This run uses the ASAP7 PDK with modified .lib files. The gates' delay, capacitance and power values were changed, so the results differ from those of the original ASAP7. The other PDK files (.lef, .gds, wire RC) are unchanged.

==> src/rtl/l2_request_arbiter.sv <==
// l2_request_arbiter: registered IF/MEM arbiter in front of the unified L2.
// MEM wins contention except when IF has lost STARVE_LIMIT contended rounds
// in a row. The grant is held until l2_resp, followed by one idle cycle.
module l2_request_arbiter #(
  parameter int unsigned STARVE_LIMIT = 4
) (
  input  logic         clk,
  input  logic         rst_n,
  input  logic [15:0]  IF_address,
  input  logic         IF_read,
  input  logic         IF_write,
  input  logic [127:0] IF_wdata,
  input  logic [15:0]  MEM_address,
  input  logic         MEM_read,
  input  logic         MEM_write,
  input  logic [127:0] MEM_wdata,
  input  logic         l2_resp,
  input  logic [127:0] l2_rdata,
  output logic         l2i_resp,
  output logic [127:0] l2i_rdata,
  output logic         l2d_resp,
  output logic [127:0] l2d_rdata,
  output logic [15:0]  l2_address,
  output logic         l2_read,
  output logic         l2_write,
  output logic [127:0] l2_wdata,
  output logic         busy
);

  typedef enum logic [1:0] {IDLE, GRANT_I, GRANT_D} state_t;

  localparam logic [3:0] LIMIT = 4'(STARVE_LIMIT);

  state_t       state_q, state_d;
  logic [15:0]  addr_q, addr_d;
  logic         rd_q, rd_d;
  logic         wr_q, wr_d;
  logic [127:0] wdata_q, wdata_d;
  logic [3:0]   streak_q, streak_d;

  logic req_i;
  logic req_d;

  assign req_i = IF_read | IF_write;
  assign req_d = MEM_read | MEM_write;

  // Next-state, grant selection, command latching and starvation streak.
  always_comb begin
    state_d  = state_q;
    addr_d   = addr_q;
    rd_d     = rd_q;
    wr_d     = wr_q;
    wdata_d  = wdata_q;
    streak_d = streak_q;
    case (state_q)
      IDLE: begin
        if (req_i && (!req_d || streak_q == LIMIT)) begin
          state_d  = GRANT_I;
          addr_d   = IF_address;
          wdata_d  = IF_wdata;
          wr_d     = IF_write;
          rd_d     = IF_read & ~IF_write;
          streak_d = '0;
        end else if (req_d) begin
          state_d  = GRANT_D;
          addr_d   = MEM_address;
          wdata_d  = MEM_wdata;
          wr_d     = MEM_write;
          rd_d     = MEM_read & ~MEM_write;
          if (req_i) begin
            streak_d = (streak_q == LIMIT) ? LIMIT : streak_q + 4'd1;
          end else begin
            streak_d = '0;
          end
        end
      end
      GRANT_I, GRANT_D: begin
        if (l2_resp) begin
          state_d = IDLE;
          addr_d  = '0;
          rd_d    = 1'b0;
          wr_d    = 1'b0;
          wdata_d = '0;
        end
      end
      default: begin
        state_d = IDLE;
      end
    endcase
  end

  // State and L2 command registers; reset abandons any transfer in flight.
  always_ff @(posedge clk or negedge rst_n) begin
    if (!rst_n) begin
      state_q  <= IDLE;
      addr_q   <= '0;
      rd_q     <= 1'b0;
      wr_q     <= 1'b0;
      wdata_q  <= '0;
      streak_q <= '0;
    end else begin
      state_q  <= state_d;
      addr_q   <= addr_d;
      rd_q     <= rd_d;
      wr_q     <= wr_d;
      wdata_q  <= wdata_d;
      streak_q <= streak_d;
    end
  end

  assign l2_address = addr_q;
  assign l2_read    = rd_q;
  assign l2_write   = wr_q;
  assign l2_wdata   = wdata_q;
  assign busy       = (state_q != IDLE);

  assign l2i_resp  = l2_resp & (state_q == GRANT_I);
  assign l2d_resp  = l2_resp & (state_q == GRANT_D);
  assign l2i_rdata = (state_q == GRANT_I) ? l2_rdata : '0;
  assign l2d_rdata = (state_q == GRANT_D) ? l2_rdata : '0;

endmodule

==> config.mk <==
export PLATFORM = asap7
export DESIGN_NAME = l2_request_arbiter
export DESIGN_NICKNAME = d
export VERILOG_FILES = /design/src/rtl/l2_request_arbiter.sv
export SDC_FILE = /design/constraint.sdc
export NUM_CORES = 1
export LEC_CHECK = 0
export BC_NLDM_LIB_FILES = /design/modified/asap7sc7p5t_AO_RVT_FF_nldm_211120.lib /design/modified/asap7sc7p5t_INVBUF_RVT_FF_nldm_220122.lib /design/modified/asap7sc7p5t_OA_RVT_FF_nldm_211120.lib /design/modified/asap7sc7p5t_SIMPLE_RVT_FF_nldm_211120.lib /design/modified/asap7sc7p5t_SEQ_RVT_FF_nldm_220123.lib
export BUFFER_PORTS_ARGS = -buffer_cell BUFx4_ASAP7_75t_R
export CORE_AREA = 1 1 27.1 27.3
export CORNER = BC
export CTS_CLUSTER_DIAMETER = 50
export DETAILED_ROUTE_END_ITERATION = 8
export DIE_AREA = 0 0 28.1 28.3
export PLACE_DENSITY_LB_ADDON = 0.25
export SKIP_LAST_GASP = 1
export SLEW_MARGIN = 20
export SYNTH_ARGS = -nofsm -noshare
export SYNTH_HDL_FRONTEND = slang
export SYNTH_SLANG_ARGS = --single-unit
export TNS_END_PERCENT = 30
==> constraint.sdc <==
# times in ps, capacitances in fF
create_clock -name clk -period 140 [get_ports clk]
set_input_delay 28 -clock clk [delete_from_list [all_inputs] [get_ports clk]]
set_output_delay 28 -clock clk [all_outputs]
set_load 2 [all_outputs]
==> asap7_excerpts/config.mk <==
# Some lines of asap7/config.mk
# A value set with ?= is a default, which the design's own settings replace.
export DONT_USE_CELLS          = *x1p*_ASAP7* *xp*_ASAP7*
export DONT_USE_CELLS          += SDF* ICG*
export IO_PLACER_H             ?= M4
export IO_PLACER_V             ?= M5
export MIN_ROUTING_LAYER       ?= M2
export MIN_CLK_ROUTING_LAYER   ?= M4
export MAX_ROUTING_LAYER       ?= M7
==> asap7_excerpts/tech.lef <==
# Some lines of asap7/lef/asap7_tech_1x_201209.lef
LAYER M2
  TYPE ROUTING ;
  DIRECTION HORIZONTAL ;
  WIDTH 0.018 ;
  PITCH 0.045 0.036 ;
END M2
LAYER M3
  TYPE ROUTING ;
  DIRECTION VERTICAL ;
  PITCH 0.036 ;
  WIDTH 0.018 ;
END M3
LAYER M4
  TYPE ROUTING ;
  DIRECTION HORIZONTAL ;
  PITCH 0.048 ;
  WIDTH 0.024 ;
END M4
LAYER M5
  TYPE ROUTING ;
  DIRECTION VERTICAL ;
  PITCH 0.048 ;
  WIDTH 0.024 ;
END M5
LAYER M6
  TYPE ROUTING ;
  DIRECTION HORIZONTAL ;
  PITCH 0.064 ;
  WIDTH 0.032 ;
END M6
LAYER M7
  TYPE ROUTING ;
  DIRECTION VERTICAL ;
  PITCH 0.064 ;
  WIDTH 0.032 ;
  TYPE ROUTING ;
  DIRECTION VERTICAL ;
END M7
# Some lines of asap7/lef/asap7sc7p5t_28_R_1x_220121a.lef
SITE asap7sc7p5t
  CLASS CORE ;
  SIZE 0.054 BY 0.270 ;
END asap7sc7p5t
==> asap7_excerpts/setRC.tcl <==
# Some lines of asap7/setRC.tcl
# Resistance in kohm and capacitance in fF, per um of wire. Final timing uses extracted values instead.
set_layer_rc -layer M2 -resistance 4.62311E-02 -capacitance 1.84542E-01
set_layer_rc -layer M3 -resistance 3.63251E-02 -capacitance 1.53955E-01
set_layer_rc -layer M4 -resistance 2.03083E-02 -capacitance 1.89434E-01
set_layer_rc -layer M5 -resistance 1.93005E-02 -capacitance 1.71593E-01
set_layer_rc -layer M6 -resistance 1.18619E-02 -capacitance 1.76146E-01
set_layer_rc -layer M7 -resistance 1.25311E-02 -capacitance 1.47030E-01
set_wire_rc -signal -resistance 3.23151E-02 -capacitance 1.73323E-01
set_wire_rc -clock -resistance 5.13971E-02 -capacitance 1.44549E-01
==> asap7_excerpts/modified/cells.lib <==
/* Modified .lib (not the original ASAP7 values) */
/* An excerpt, not the whole library; the values are the modified ones that the flow read. It holds,
   for a selection of cell families, the type with the most instances after synthesis. Some cells of
   the worst setup path after synthesis are included. Delay tables are given for some arcs of that
   path, cut to the rows and columns near its slews and loads. Where several tables fit an arc's
   edges, the slowest sets its delay; tables that set no delay on this path are left out. The other
   tables are samples, cut to their first index points. Units and nominal conditions, the same in
   each file, are given once. Everything else is left out. */
/* /design/modified/asap7sc7p5t_AO_RVT_FF_nldm_211120.lib (modified) */
library (asap7sc7p5t_AO_RVT_FF_nldm_211120) {
  delay_model : table_lookup;
  capacitive_load_unit (1,ff);
  leakage_power_unit : "1pW";
  time_unit : "1ps";
  voltage_unit : "1V";
  nom_voltage : 0.77;
  lu_table_template (delay_template_7x7_x1) {
    variable_1 : input_net_transition;
    variable_2 : total_output_net_capacitance;
  }
  power_lut_template (power_template_7x7_x1) {
    variable_1 : input_transition_time;
    variable_2 : total_output_net_capacitance;
  }
  cell (AO221x1_ASAP7_75t_R) {
    area : 0.1458;
    leakage_power () {
      value : 100.924;
    }
    pin (Y) {
      direction : output;
      function : "(A1 * A2) + (B1 * B2) + (C)";
      max_capacitance : 46.08;
      internal_power () {
        related_pin : "C";
        when : "(!A1 * !A2 * !B1 * !B2)";
        rise_power (power_template_7x7_x1) {
          index_1 ("5, 10, 20");
          index_2 ("0.72, 1.44");
          values ( \
            "0.177138, 0.184234", \
            "0.171942, 0.178706", \
            "0.166531, 0.169551" \
          );
        }
      }
    }
    pin (A1) {
      direction : input;
      capacitance : 0.561106;
    }
    pin (A2) {
      direction : input;
      capacitance : 0.524527;
    }
    pin (B1) {
      direction : input;
      capacitance : 0.610365;
    }
    pin (B2) {
      direction : input;
      capacitance : 0.575217;
    }
    pin (C) {
      direction : input;
      capacitance : 0.571821;
    }
  }
  cell (AO221x2_ASAP7_75t_R) {
    area : 0.16038;
    pin (Y) {
      direction : output;
      function : "(A1 * A2) + (B1 * B2) + (C)";
      max_capacitance : 92.16;
      timing () {
        related_pin : "A2";
        timing_sense : positive_unate;
        timing_type : combinational;
        when : "(A1 * !B1 * !B2 * !C)";
        cell_rise (delay_template_7x7_x1) {
          index_1 ("5, 10, 20");
          index_2 ("1.44, 2.88, 5.76");
          values ( \
            "16.1146, 18.0934, 21.348", \
            "16.7725, 18.7431, 21.9974", \
            "18.1124, 20.0831, 23.3323" \
          );
        }
      }
    }
    pin (A1) {
      direction : input;
      capacitance : 0.56062;
    }
    pin (A2) {
      direction : input;
      capacitance : 0.523689;
    }
    pin (B1) {
      direction : input;
      capacitance : 0.610573;
    }
    pin (B2) {
      direction : input;
      capacitance : 0.57473;
    }
    pin (C) {
      direction : input;
      capacitance : 0.571378;
    }
  }
}
/* /design/modified/asap7sc7p5t_INVBUF_RVT_FF_nldm_220122.lib (modified) */
library (asap7sc7p5t_INVBUF_RVT_FF_nldm_211120) {
  lu_table_template (delay_template_7x7_x1) {
    variable_1 : input_net_transition;
    variable_2 : total_output_net_capacitance;
  }
  cell (BUFx12f_ASAP7_75t_R) {
    area : 0.26244;
    pin (Y) {
      direction : output;
      function : "A";
      max_capacitance : 368.64;
      timing () {
        related_pin : "A";
        timing_sense : positive_unate;
        timing_type : combinational;
        cell_rise (delay_template_7x7_x1) {
          index_1 ("5, 10");
          index_2 ("5.76, 11.52");
          values ( \
            "7.1794, 8.31363", \
            "8.10696, 9.23869" \
          );
        }
      }
    }
    pin (A) {
      direction : input;
      capacitance : 2.39361;
    }
  }
  cell (BUFx2_ASAP7_75t_R) {
    area : 0.0729;
    leakage_power () {
      value : 120.9;
    }
    pin (Y) {
      direction : output;
      function : "A";
      max_capacitance : 92.16;
    }
    pin (A) {
      direction : input;
      capacitance : 0.530879;
    }
  }
  cell (BUFx6f_ASAP7_75t_R) {
    area : 0.1458;
    pin (Y) {
      direction : output;
      function : "A";
      max_capacitance : 184.32;
      timing () {
        related_pin : "A";
        timing_sense : positive_unate;
        timing_type : combinational;
        cell_rise (delay_template_7x7_x1) {
          index_1 ("5, 10, 20");
          index_2 ("2.88, 5.76, 11.52");
          values ( \
            "6.81956, 7.85576, 9.64764", \
            "7.78067, 8.81163, 10.588", \
            "9.32714, 10.3701, 12.1541" \
          );
        }
      }
    }
    pin (A) {
      direction : input;
      capacitance : 1.22651;
    }
  }
  cell (INVx1_ASAP7_75t_R) {
    area : 0.04374;
    leakage_power () {
      value : 51.5336;
    }
    pin (Y) {
      direction : output;
      function : "!A";
      max_capacitance : 46.08;
    }
    pin (A) {
      direction : input;
      capacitance : 0.663205;
    }
  }
  cell (INVx2_ASAP7_75t_R) {
    area : 0.05832;
    pin (Y) {
      direction : output;
      function : "!A";
      max_capacitance : 92.16;
      timing () {
        related_pin : "A";
        timing_sense : negative_unate;
        timing_type : combinational;
        cell_rise (delay_template_7x7_x1) {
          index_1 ("10, 20, 40");
          index_2 ("1.44, 2.88");
          values ( \
            "5.02196, 6.82342", \
            "6.60716, 9.01032", \
            "8.7824, 11.9609" \
          );
        }
      }
    }
    pin (A) {
      direction : input;
      capacitance : 1.28084;
    }
  }
}
/* /design/modified/asap7sc7p5t_OA_RVT_FF_nldm_211120.lib (modified) */
library (asap7sc7p5t_OA_RVT_FF_nldm_211120) {
  lu_table_template (delay_template_7x7_x1) {
    variable_1 : input_net_transition;
    variable_2 : total_output_net_capacitance;
  }
  cell (OA211x2_ASAP7_75t_R) {
    area : 0.11664;
    pin (Y) {
      direction : output;
      function : "(A1 * B * C) + (A2 * B * C)";
      max_capacitance : 92.16;
      timing () {
        related_pin : "A2";
        timing_sense : positive_unate;
        timing_type : combinational;
        cell_rise (delay_template_7x7_x1) {
          index_1 ("10, 20, 40");
          index_2 ("1.44, 2.88");
          values ( \
            "15.4869, 17.6897", \
            "17.6679, 19.8558", \
            "20.8762, 23.1193" \
          );
        }
      }
    }
    pin (A1) {
      direction : input;
      capacitance : 0.589871;
    }
    pin (A2) {
      direction : input;
      capacitance : 0.621757;
    }
    pin (B) {
      direction : input;
      capacitance : 0.476349;
    }
    pin (C) {
      direction : input;
      capacitance : 0.487514;
    }
  }
  cell (OAI21x1_ASAP7_75t_R) {
    area : 0.11664;
    leakage_power () {
      value : 95.2376;
    }
    pin (Y) {
      direction : output;
      function : "(!A1 * !A2) + (!B)";
      max_capacitance : 46.08;
    }
    pin (A1) {
      direction : input;
      capacitance : 1.35074;
    }
    pin (A2) {
      direction : input;
      capacitance : 1.17602;
    }
    pin (B) {
      direction : input;
      capacitance : 1.50299;
    }
  }
}
/* /design/modified/asap7sc7p5t_SIMPLE_RVT_FF_nldm_211120.lib (modified) */
library (asap7sc7p5t_SIMPLE_RVT_FF_nldm_250407) {
  lu_table_template (delay_template_7x7) {
    variable_1 : input_net_transition;
    variable_2 : total_output_net_capacitance;
  }
  power_lut_template (power_template_7x7) {
    variable_1 : input_transition_time;
    variable_2 : total_output_net_capacitance;
  }
  cell (AND3x1_ASAP7_75t_R) {
    area : 0.08748;
    cell_leakage_power : 121.872;
    leakage_power () {
      value : 121.872;
    }
    pin (Y) {
      direction : output;
      function : "(A * B * C)";
      max_capacitance : 46.08;
      internal_power () {
        related_pin : "C";
        rise_power (power_template_7x7) {
          index_1 ("5, 10");
          index_2 ("0.72, 1.44, 2.88");
          values ( \
            "0.528702, 0.54306, 0.560386", \
            "0.513113, 0.527316, 0.544695" \
          );
        }
      }
    }
    pin (A) {
      direction : input;
      capacitance : 0.535724;
    }
    pin (B) {
      direction : input;
      capacitance : 0.502207;
    }
    pin (C) {
      direction : input;
      capacitance : 0.529242;
    }
  }
  cell (AND4x2_ASAP7_75t_R) {
    area : 0.11664;
    pin (Y) {
      direction : output;
      function : "(A * B * C * D)";
      max_capacitance : 92.16;
      timing () {
        related_pin : "D";
        timing_sense : positive_unate;
        timing_type : combinational;
        cell_rise (delay_template_7x7) {
          index_1 ("5, 10");
          index_2 ("2.88, 5.76");
          values ( \
            "23.6511, 27.9129", \
            "24.1506, 28.4109" \
          );
        }
      }
    }
    pin (A) {
      direction : input;
      capacitance : 0.538615;
    }
    pin (B) {
      direction : input;
      capacitance : 0.503186;
    }
    pin (C) {
      direction : input;
      capacitance : 0.501321;
    }
    pin (D) {
      direction : input;
      capacitance : 0.51586;
    }
  }
  cell (NAND2x1_ASAP7_75t_R) {
    area : 0.08748;
    cell_leakage_power : 160.65;
    leakage_power () {
      value : 160.65;
    }
    pin (Y) {
      direction : output;
      function : "(!A) + (!B)";
      max_capacitance : 46.08;
      timing () {
        related_pin : "A";
        timing_sense : negative_unate;
        timing_type : combinational;
        cell_rise (delay_template_7x7) {
          index_1 ("5, 10, 20");
          index_2 ("0.72, 1.44");
          values ( \
            "6.66925, 8.39119", \
            "8.07882, 9.81105", \
            "10.5731, 12.6342" \
          );
        }
      }
    }
    pin (A) {
      direction : input;
      capacitance : 1.01424;
    }
    pin (B) {
      direction : input;
      capacitance : 1.01572;
    }
  }
  cell (NOR2x1_ASAP7_75t_R) {
    area : 0.08748;
    cell_leakage_power : 85.7823;
    leakage_power () {
      value : 85.7823;
    }
    pin (Y) {
      direction : output;
      function : "(!A * !B)";
      max_capacitance : 46.08;
      timing () {
        related_pin : "A";
        timing_sense : negative_unate;
        timing_type : combinational;
        cell_rise (delay_template_7x7) {
          index_1 ("5, 10");
          index_2 ("0.72, 1.44");
          values ( \
            "5.97205, 7.63477", \
            "7.04476, 8.76055" \
          );
        }
      }
    }
    pin (A) {
      direction : input;
      capacitance : 0.958707;
    }
    pin (B) {
      direction : input;
      capacitance : 0.971687;
    }
  }
  cell (OR2x2_ASAP7_75t_R) {
    area : 0.08748;
    cell_leakage_power : 164.47;
    leakage_power () {
      value : 164.47;
    }
    pin (Y) {
      direction : output;
      function : "(A) + (B)";
      max_capacitance : 92.16;
      timing () {
        related_pin : "A";
        timing_sense : positive_unate;
        timing_type : combinational;
        cell_rise (delay_template_7x7) {
          index_1 ("5, 10, 20");
          index_2 ("1.44, 2.88");
          values ( \
            "12.284, 14.3095", \
            "13.6262, 15.6465", \
            "16.1559, 18.1761" \
          );
        }
      }
    }
    pin (A) {
      direction : input;
      capacitance : 0.637272;
    }
    pin (B) {
      direction : input;
      capacitance : 0.634967;
    }
  }
  cell (TIEHIx1_ASAP7_75t_R) {
    area : 0.04374;
    cell_leakage_power : 1.38375;
    leakage_power () {
      value : 1.38375;
    }
    pin (H) {
      direction : output;
      function : "1";
    }
  }
  cell (XNOR2x2_ASAP7_75t_R) {
    area : 0.16038;
    cell_leakage_power : 297.924;
    leakage_power () {
      value : 297.924;
    }
    pin (Y) {
      direction : output;
      function : "(A * B) + (!A * !B)";
      max_capacitance : 92.16;
      timing () {
        related_pin : "A";
        timing_sense : non_unate;
        timing_type : combinational;
        cell_rise (delay_template_7x7) {
          index_1 ("5, 10, 20");
          index_2 ("1.44, 2.88, 5.76");
          values ( \
            "14.7221, 16.3319, 19.2222", \
            "15.5424, 17.1561, 20.0434", \
            "16.9782, 18.5898, 21.4846" \
          );
        }
      }
    }
    pin (A) {
      direction : input;
      capacitance : 1.24458;
    }
    pin (B) {
      direction : input;
      capacitance : 1.16649;
    }
  }
}
/* /design/modified/asap7sc7p5t_SEQ_RVT_FF_nldm_220123.lib (modified) */
library (asap7sc7p5t_SEQ_RVT_FF_nldm_220123) {
  lu_table_template (delay_template_7x7) {
    variable_1 : input_net_transition;
    variable_2 : total_output_net_capacitance;
  }
  power_lut_template (passive_power_template_7x1) {
    variable_1 : input_transition_time;
  }
  cell (DFFASRHQNx1_ASAP7_75t_R) {
    area : 0.37908;
    leakage_power () {
      value : 265.033;
    }
    pin (QN) {
      direction : output;
      function : "IQN";
      max_capacitance : 46.08;
      timing () {
        related_pin : "CLK";
        timing_sense : non_unate;
        timing_type : rising_edge;
        cell_fall (delay_template_7x7) {
          index_1 ("5, 10, 20");
          index_2 ("1.44, 2.88, 5.76, 11.52");
          values ( \
            "34.3746, 39.7431, 47.9314, 61.1368", \
            "35.6812, 41.0503, 49.2362, 62.4411", \
            "38.0578, 43.4342, 51.6205, 64.8231" \
          );
        }
      }
    }
    pin (CLK) {
      direction : input;
      capacitance : 0.467931;
      internal_power () {
        when : "(!D * !RESETN * !SETN * !QN)";
        rise_power (passive_power_template_7x1) {
          index_1 ("5, 10");
          values ( \
            "0.34788, 0.342846" \
          );
        }
      }
    }
    pin (D) {
      direction : input;
      capacitance : 0.579789;
    }
    pin (RESETN) {
      direction : input;
      capacitance : 0.746705;
    }
    pin (SETN) {
      direction : input;
      capacitance : 1.08295;
    }
    ff (IQN,IQNN) {
      clear : "!SETN";
      clocked_on : "CLK";
      next_state : "!D";
      preset : "!RESETN";
    }
  }
}
Results with the modified .lib:
== Word level (Yosys, flattened, before mapping) ==
Cells that the tools add are included.
Storage, ports and cells
  flip-flop bits (word level): 152
  bits of input ports: 423
  output and inout bits: 405
  logic and storage cells: 56
Operators by class
  add/subtract/negate cells: 1
  equality and inequality tests: 5
  mux-type cells: 25
  bitwise logic cells: 8
  reductions and logical operators: 11
Operators by type and width (number)
  $mux W128: 5
  $pmux W128 S2: 1
  $mux W16: 3
  $pmux W16 S2: 1
  $mux W4: 4
  $mux W2: 3
  $reduce_bool A2 Y1: 3
  $mux W1: 5
  $add A4 B1 Y4 const B: 1
  $and A1 B1 Y1: 4
  $eq A4 B3 Y1 const B: 1
  $pmux W1 S2: 2
  $pmux W2 S2: 1
  $reduce_and A2 Y1: 2
  $ne A3 B3 Y1 const B: 1
  $reduce_and A3 Y1: 1
  $eq A2 B1 Y1 const B: 1
  $eq A2 B2 Y1 const B: 1
  $logic_not A2 Y1: 1
  $ne A2 B2 Y1 const B: 1
  $not A1 Y1: 2
  $or A1 B1 Y1: 2
  $reduce_or A2 Y1: 1
  $logic_and A1 B1 Y1: 1
  2 further kinds: 2

== Longest topological paths before layout ==
  word-level depth: 6
  gate-level depth with buffers: 8

== Least setup slack after synthesis ==
Ideal clock, no wire load.
  path type: reg-to-reg
  from: register streak_q[2]
  to: register wdata_q[32] (netlist: l2_wdata[32])
  arrival: 133.2 ps
  required time: 127.6 ps
  slack: -5.6 ps
  stages on the path, launching flop included: 8
  path buffers: 3
  clock period less this slack: 145.6 ps
  path through: DFFASRHQNx1 -> INVx2 -> AND4x2 -> OA211x2 -> BUFx6f -> BUFx12f -> BUFx6f -> AO221x2
On the way
  word-level cells in the longest chain between the ends: 5
  elaborated cells between the ends (all ways): 7
Ends and longest elaborated chain
  start: declaration: RTL line 39  | logic [3:0] streak_q, streak_d;
  start signal: assignment: RTL line 107  | streak_q <= streak_d;
  $eq A4 B3 Y1 *: RTL line 57  | if (req_i && (!req_d || streak_q == LIMIT)) begin
  $logic_or A1 B1 Y1 *: RTL line 57
  $logic_and A1 B1 Y1 *: RTL line 57
  $ne A3 B3 Y1 (no line) / $mux W128 (equally long branches)
  $reduce_and A3 Y1 (no line) / $pmux W128 S2 (equally long branches)
  end signal: assignment: RTL line 106  | wdata_q <= wdata_d;
  end: declaration: RTL line 38  | logic [127:0] wdata_q, wdata_d;
Mark *: on every way between the ends. The rest lies on a longest branch, timed or not.
A chain may end at the register's enable or synchronous reset.

== Final worst setup path ==
  from: register state_q[0]
  to: output l2d_rdata[52]
On the way
  word-level cells in the longest chain between the ends: 2
Ends and longest elaborated chain
  start: declaration: RTL line 34  | state_t state_q, state_d;
  start signal: assignment: RTL line 102  | state_q <= state_d;
  $eq A2 B2 Y1: RTL line 120  | assign l2d_rdata = (state_q == GRANT_D) ? l2_rdata : '0;
  $mux W128: RTL line 120
  end: declaration: RTL line 22  | output logic [127:0] l2d_rdata,
No other way between the ends.

== The excerpt's cells in the synthesized netlist ==
Cells by type
  AND3x1: number 402, area of all instances 35.167 um2
  INVx1: number 155, area of all instances 6.780 um2
  DFFASRHQNx1: number 152, area of all instances 57.620 um2
  AO221x1: number 94, area of all instances 13.705 um2
  BUFx2: number 88, area of all instances 6.415 um2
  AO221x2: number 50, area of all instances 8.019 um2
  BUFx6f: number 30, area of all instances 4.374 um2
  NOR2x1: number 4, area of all instances 0.350 um2
  OAI21x1: number 2, area of all instances 0.233 um2
  NAND2x1: number 2, area of all instances 0.175 um2
  OR2x2: number 2, area of all instances 0.175 um2
  BUFx12f: number 1, area of all instances 0.262 um2
  XNOR2x2: number 1, area of all instances 0.160 um2
  AND4x2: number 1, area of all instances 0.117 um2
  OA211x2: number 1, area of all instances 0.117 um2
  INVx2: number 1, area of all instances 0.058 um2
  TIEHIx1: number 1, area of all instances 0.044 um2
  types not in the excerpt (17): number 31, area of all instances 3.470 um2
  all cells: number 1018, area of all instances 137.242 um2

== Slew, load and delay along the worst setup path after synthesis ==
Ideal clock, no wire load.
Start of the path
  path type: reg-to-reg
  launch clock arrival: 0.0 ps
Arcs
  DFFASRHQNx1: arc CLK->QN, edge in and out rise->fall, input transition 0.0 ps, load 5.37 fF, arc delay 45.5 ps, output arrival 45.5 ps
  INVx2: arc A->Y, edge in and out fall->rise, input transition 32.8 ps, load 1.39 fF, arc delay 7.9 ps, output arrival 53.4 ps
  AND4x2: arc D->Y, edge in and out rise->rise, input transition 9.4 ps, load 3.05 fF, arc delay 24.3 ps, output arrival 77.7 ps
  OA211x2: arc A2->Y, edge in and out rise->rise, input transition 14.0 ps, load 1.23 fF, arc delay 16.0 ps, output arrival 93.8 ps
  BUFx6f: arc A->Y, edge in and out rise->rise, input transition 7.4 ps, load 7.17 fF, arc delay 8.8 ps, output arrival 102.5 ps
  BUFx12f: arc A->Y, edge in and out rise->rise, input transition 6.4 ps, load 8.74 fF, arc delay 8.0 ps, output arrival 110.5 ps
  BUFx6f: arc A->Y, edge in and out rise->rise, input transition 5.3 ps, load 5.21 fF, arc delay 7.7 ps, output arrival 118.3 ps
  AO221x2: arc A2->Y, edge in and out rise->rise, input transition 5.2 ps, load 0.58 fF, arc delay 15.0 ps, output arrival 133.2 ps
At the end point
  arrival: 133.2 ps
  required time: 127.6 ps
  slack: -5.6 ps

Results with the modified .lib:
==> impl_metrics.ini <==
[timing]
fin_crit_ps = 171
final_hold_viol_count = 0
setup_ws_ps = -31.1
maxSlewHeadroom_pct = 71.2
slew_violations = 0
finalSetupViolCount = 406
tightest_slew_ps = 92.1
max_freq_mhz = 5850
skew_ps = 5.00
rsz0062_at_grt = yes
finalCritPeriodShare_pct = 122

[floorplanning]
fp.dieW_um = 28.1
row_count = 97
io-pin-count = 828
die-area_um2 = 795
core-area_um2 = 682
start_util_pct = 20.1
fp.dieH_um = 28.3

[synth]
synth_seq_area_share_pct = 42.0
syn_inst = 1018
synth_cell_type_count = 34
netlist_area_um2 = 137
async_flop_share_pct = 100
ys.flop_type = DFFASRHQNx1
yosysMostFrequentCell = AND3x1
ys_ff_latch = 152
synthTopCellsByArea = DFFASRHQNx1 (42%), AND3x1 (26%), AO221x1 (10%)
yosys.area.top_type_share_pct = 42.0
synth_common_cells = AND3x1 (402), INVx1 (155), DFFASRHQNx1 (152)
syn_avg_cell_area_um2 = 0.135
yosysTopAreaCell = DFFASRHQNx1
yosys_warnings = 1

[cells_and_area]
antennaDiodeCount = 0
fin_cells = 2361
layout-drive-gt1-share_pct = 55.3
syn_to_final_growth_pct = 89.7
fin_util_pct = 38.2
nets = 2528

[placed_design]
dp.cells = 2215
gp_congestion = 0.768
pre_cts_ws_ps = -6.53
hpwl_um = 6450
port_buffers = 827

[critical_path]
crit_family = buffers and inverters
start_kind = flip-flop
cp-end-kind = primary output
path_buf_inv = 5
required_ps = 112
cp_cell_sequence = BUFx6f > BUFx6f > BUFx12f > BUFx12f > AND3x1 > BUFx4
critPathKind = flip-flop to primary output
slowest_delay_ps = 37
critPathMaxFanout = 18
worstPathArrival_ps = 143
slowest_stage = DFFASRHQNx1

[cts]
htree_num_levels = 4
clockBufferDepth = 2
cts_sinks = 152
cts_buffers = 17
path_clk_slew_ps = 7
cts_tree = built
clock_latency_ps = 36
ctsRootBufferMaster = BUFx8

[route]
drc = 0
dr_wl_m4_um = 1350
wl_m2_um = 2630
firstDrtPassIters = 4
vias_per_cell = 7.14
antenna_left = 0
routedWlPerCell_um = 3.36
drt_iter0_drc = 589
route.vias.total = 16858
dr_wl_m3_um = 3190
postRouteWirelength_um = 7930

[global_route]
grt-ovfl-total = 0
grt_usage_pct = 11.4
grt_max_degree = 59
grt_pass1_vias = 15295
grt_pass1_wl_um = 10700

[run_status]
violations = setup timing
status = finished, violations left

[power]
cellPowerDensity_mw_per_mm2 = 69100
irDropWorstVdd_v = 0.0188
p_total_mw = 18.0
p_leak_nw = 235

[min_path]
min_path_type = input port to flip-flop

[flow_run]
drv_cap = 0
==> per-layer routing <==
layer | vias to the layer above | share of wire [%] | track usage [%]
M7 | - | 0.16 | 0.176
M6 | 6 | 0 | 0
M5 | 12 | 9.4 | 6.11
M4 | 603 | 17 | 8.53
M3 | 1817 | 40 | 19.3
M2 | 8738 | 33 | 22.9
M1 | 5682 | - | -
==> where the power goes <==
| part | internal, mW | leakage [nW] | switching, mW | total (mW) |
|---|---|---|---|---|
| combinational | 7.86 | 201 | 4.72 | 12.6 |
| clock | 1.59 | 9.61 | 0.797 | 2.39 |
| sequential | 2.81 | 23.8 | 0.223 | 3.03 |
| total | 12.3 | 235 | 5.74 | 18.0 |
==> path summary, 6_finish.rpt <==
check / startpoint / endpoint / slack [ps] / cells after the start
min: IF_wdata[38] / l2_wdata[38] / 3 / 2
max in group asynchronous: rst_n / l2_wdata[75] / 82 / 4
max reg2reg: streak_q[2] / l2_wdata[82] / -20 / 5
min reg2reg: l2_write / l2_write / 37 / 2
min in group asynchronous: rst_n / l2_wdata[39] / 9 / 3
max: state_q[0] / l2d_rdata[52] / -31 / 6
==> what timing repair did <==
action	CTS	global route
setup buffers	8	9
setup endpoints to repair	329	402
gates resized for setup	93	99
endpoints found under the hold margin	80	25
hold buffers	53	25
pin swaps	33	32
cloned	7	13
==> cells in the final DEF, fill, tap and decap left out, types with 3 or more instances in the layout <==
cell type and count:
TIEHIx1 152, AO221x1 94, AND3x4 28, INVx5 5
BUFx2 78, AND3x1 374, AO22x1 4, BUFx16f 17
INVx1 153, AO21x1 4, BUFx3 56, BUFx6f 48
AO32x1 3, AO221x2 50, AND2x2 4, BUFx4f 63
NOR2x1 4, BUFx4 770, BUFx12f 24, DFFASRHQNx1 152
INVx8 3
==> cell families after synthesis <==
kind of cell | count (synthesis) | share of synthesized area (%)
and+or+nand+nor | 422 | 27.1
other | 1 | 0.0319
xor gates and xnor gates | 1 | 0.117
buffers and inverters | 279 | 13.3
DFF | 152 | 42.0
AOI/OAI and AO/OA | 163 | 17.5
==> sequential cells by signal, indices dropped and copies added (netlist names) <==
signal and count:
streak_q 4, l2_wdata 128, l2_address 16, state_q 2
l2_read 1, l2_write 1
==> cell type report <==
class / count / area [um^2]
multi-input combinational: 586 / 64.6
tap: 243 / 7.09
timing repair buffer: 1037 / 110
clock inverter: 12 / 1.55
inverter: 157 / 7.12
fill: 3249 / 421
clock buffer: 20 / 5.86
tie: 152 / 6.65
timing repair inverter: 2 / 0.292
sequential: 152 / 57.6
==> metrics by stage <==
| step | hold WS (ps) | TNS, ps | cell area, um^2 |
|---|---|---|---|
| 6_report | 2.97 | -8685 | 260 |
| 3_5_place_dp | 32.5 | -264 | 235 |
| 2_1_floorplan | 13.6 | -243 | 144 |
| 3_3_place_gp | 33.1 | -128 | 235 |
| 4_1_cts | 0.0337 | -7141 | 253 |
| 5_1_grt | 0.0464 | -11327 | 260 |
(Power assumes the default switching activity.)
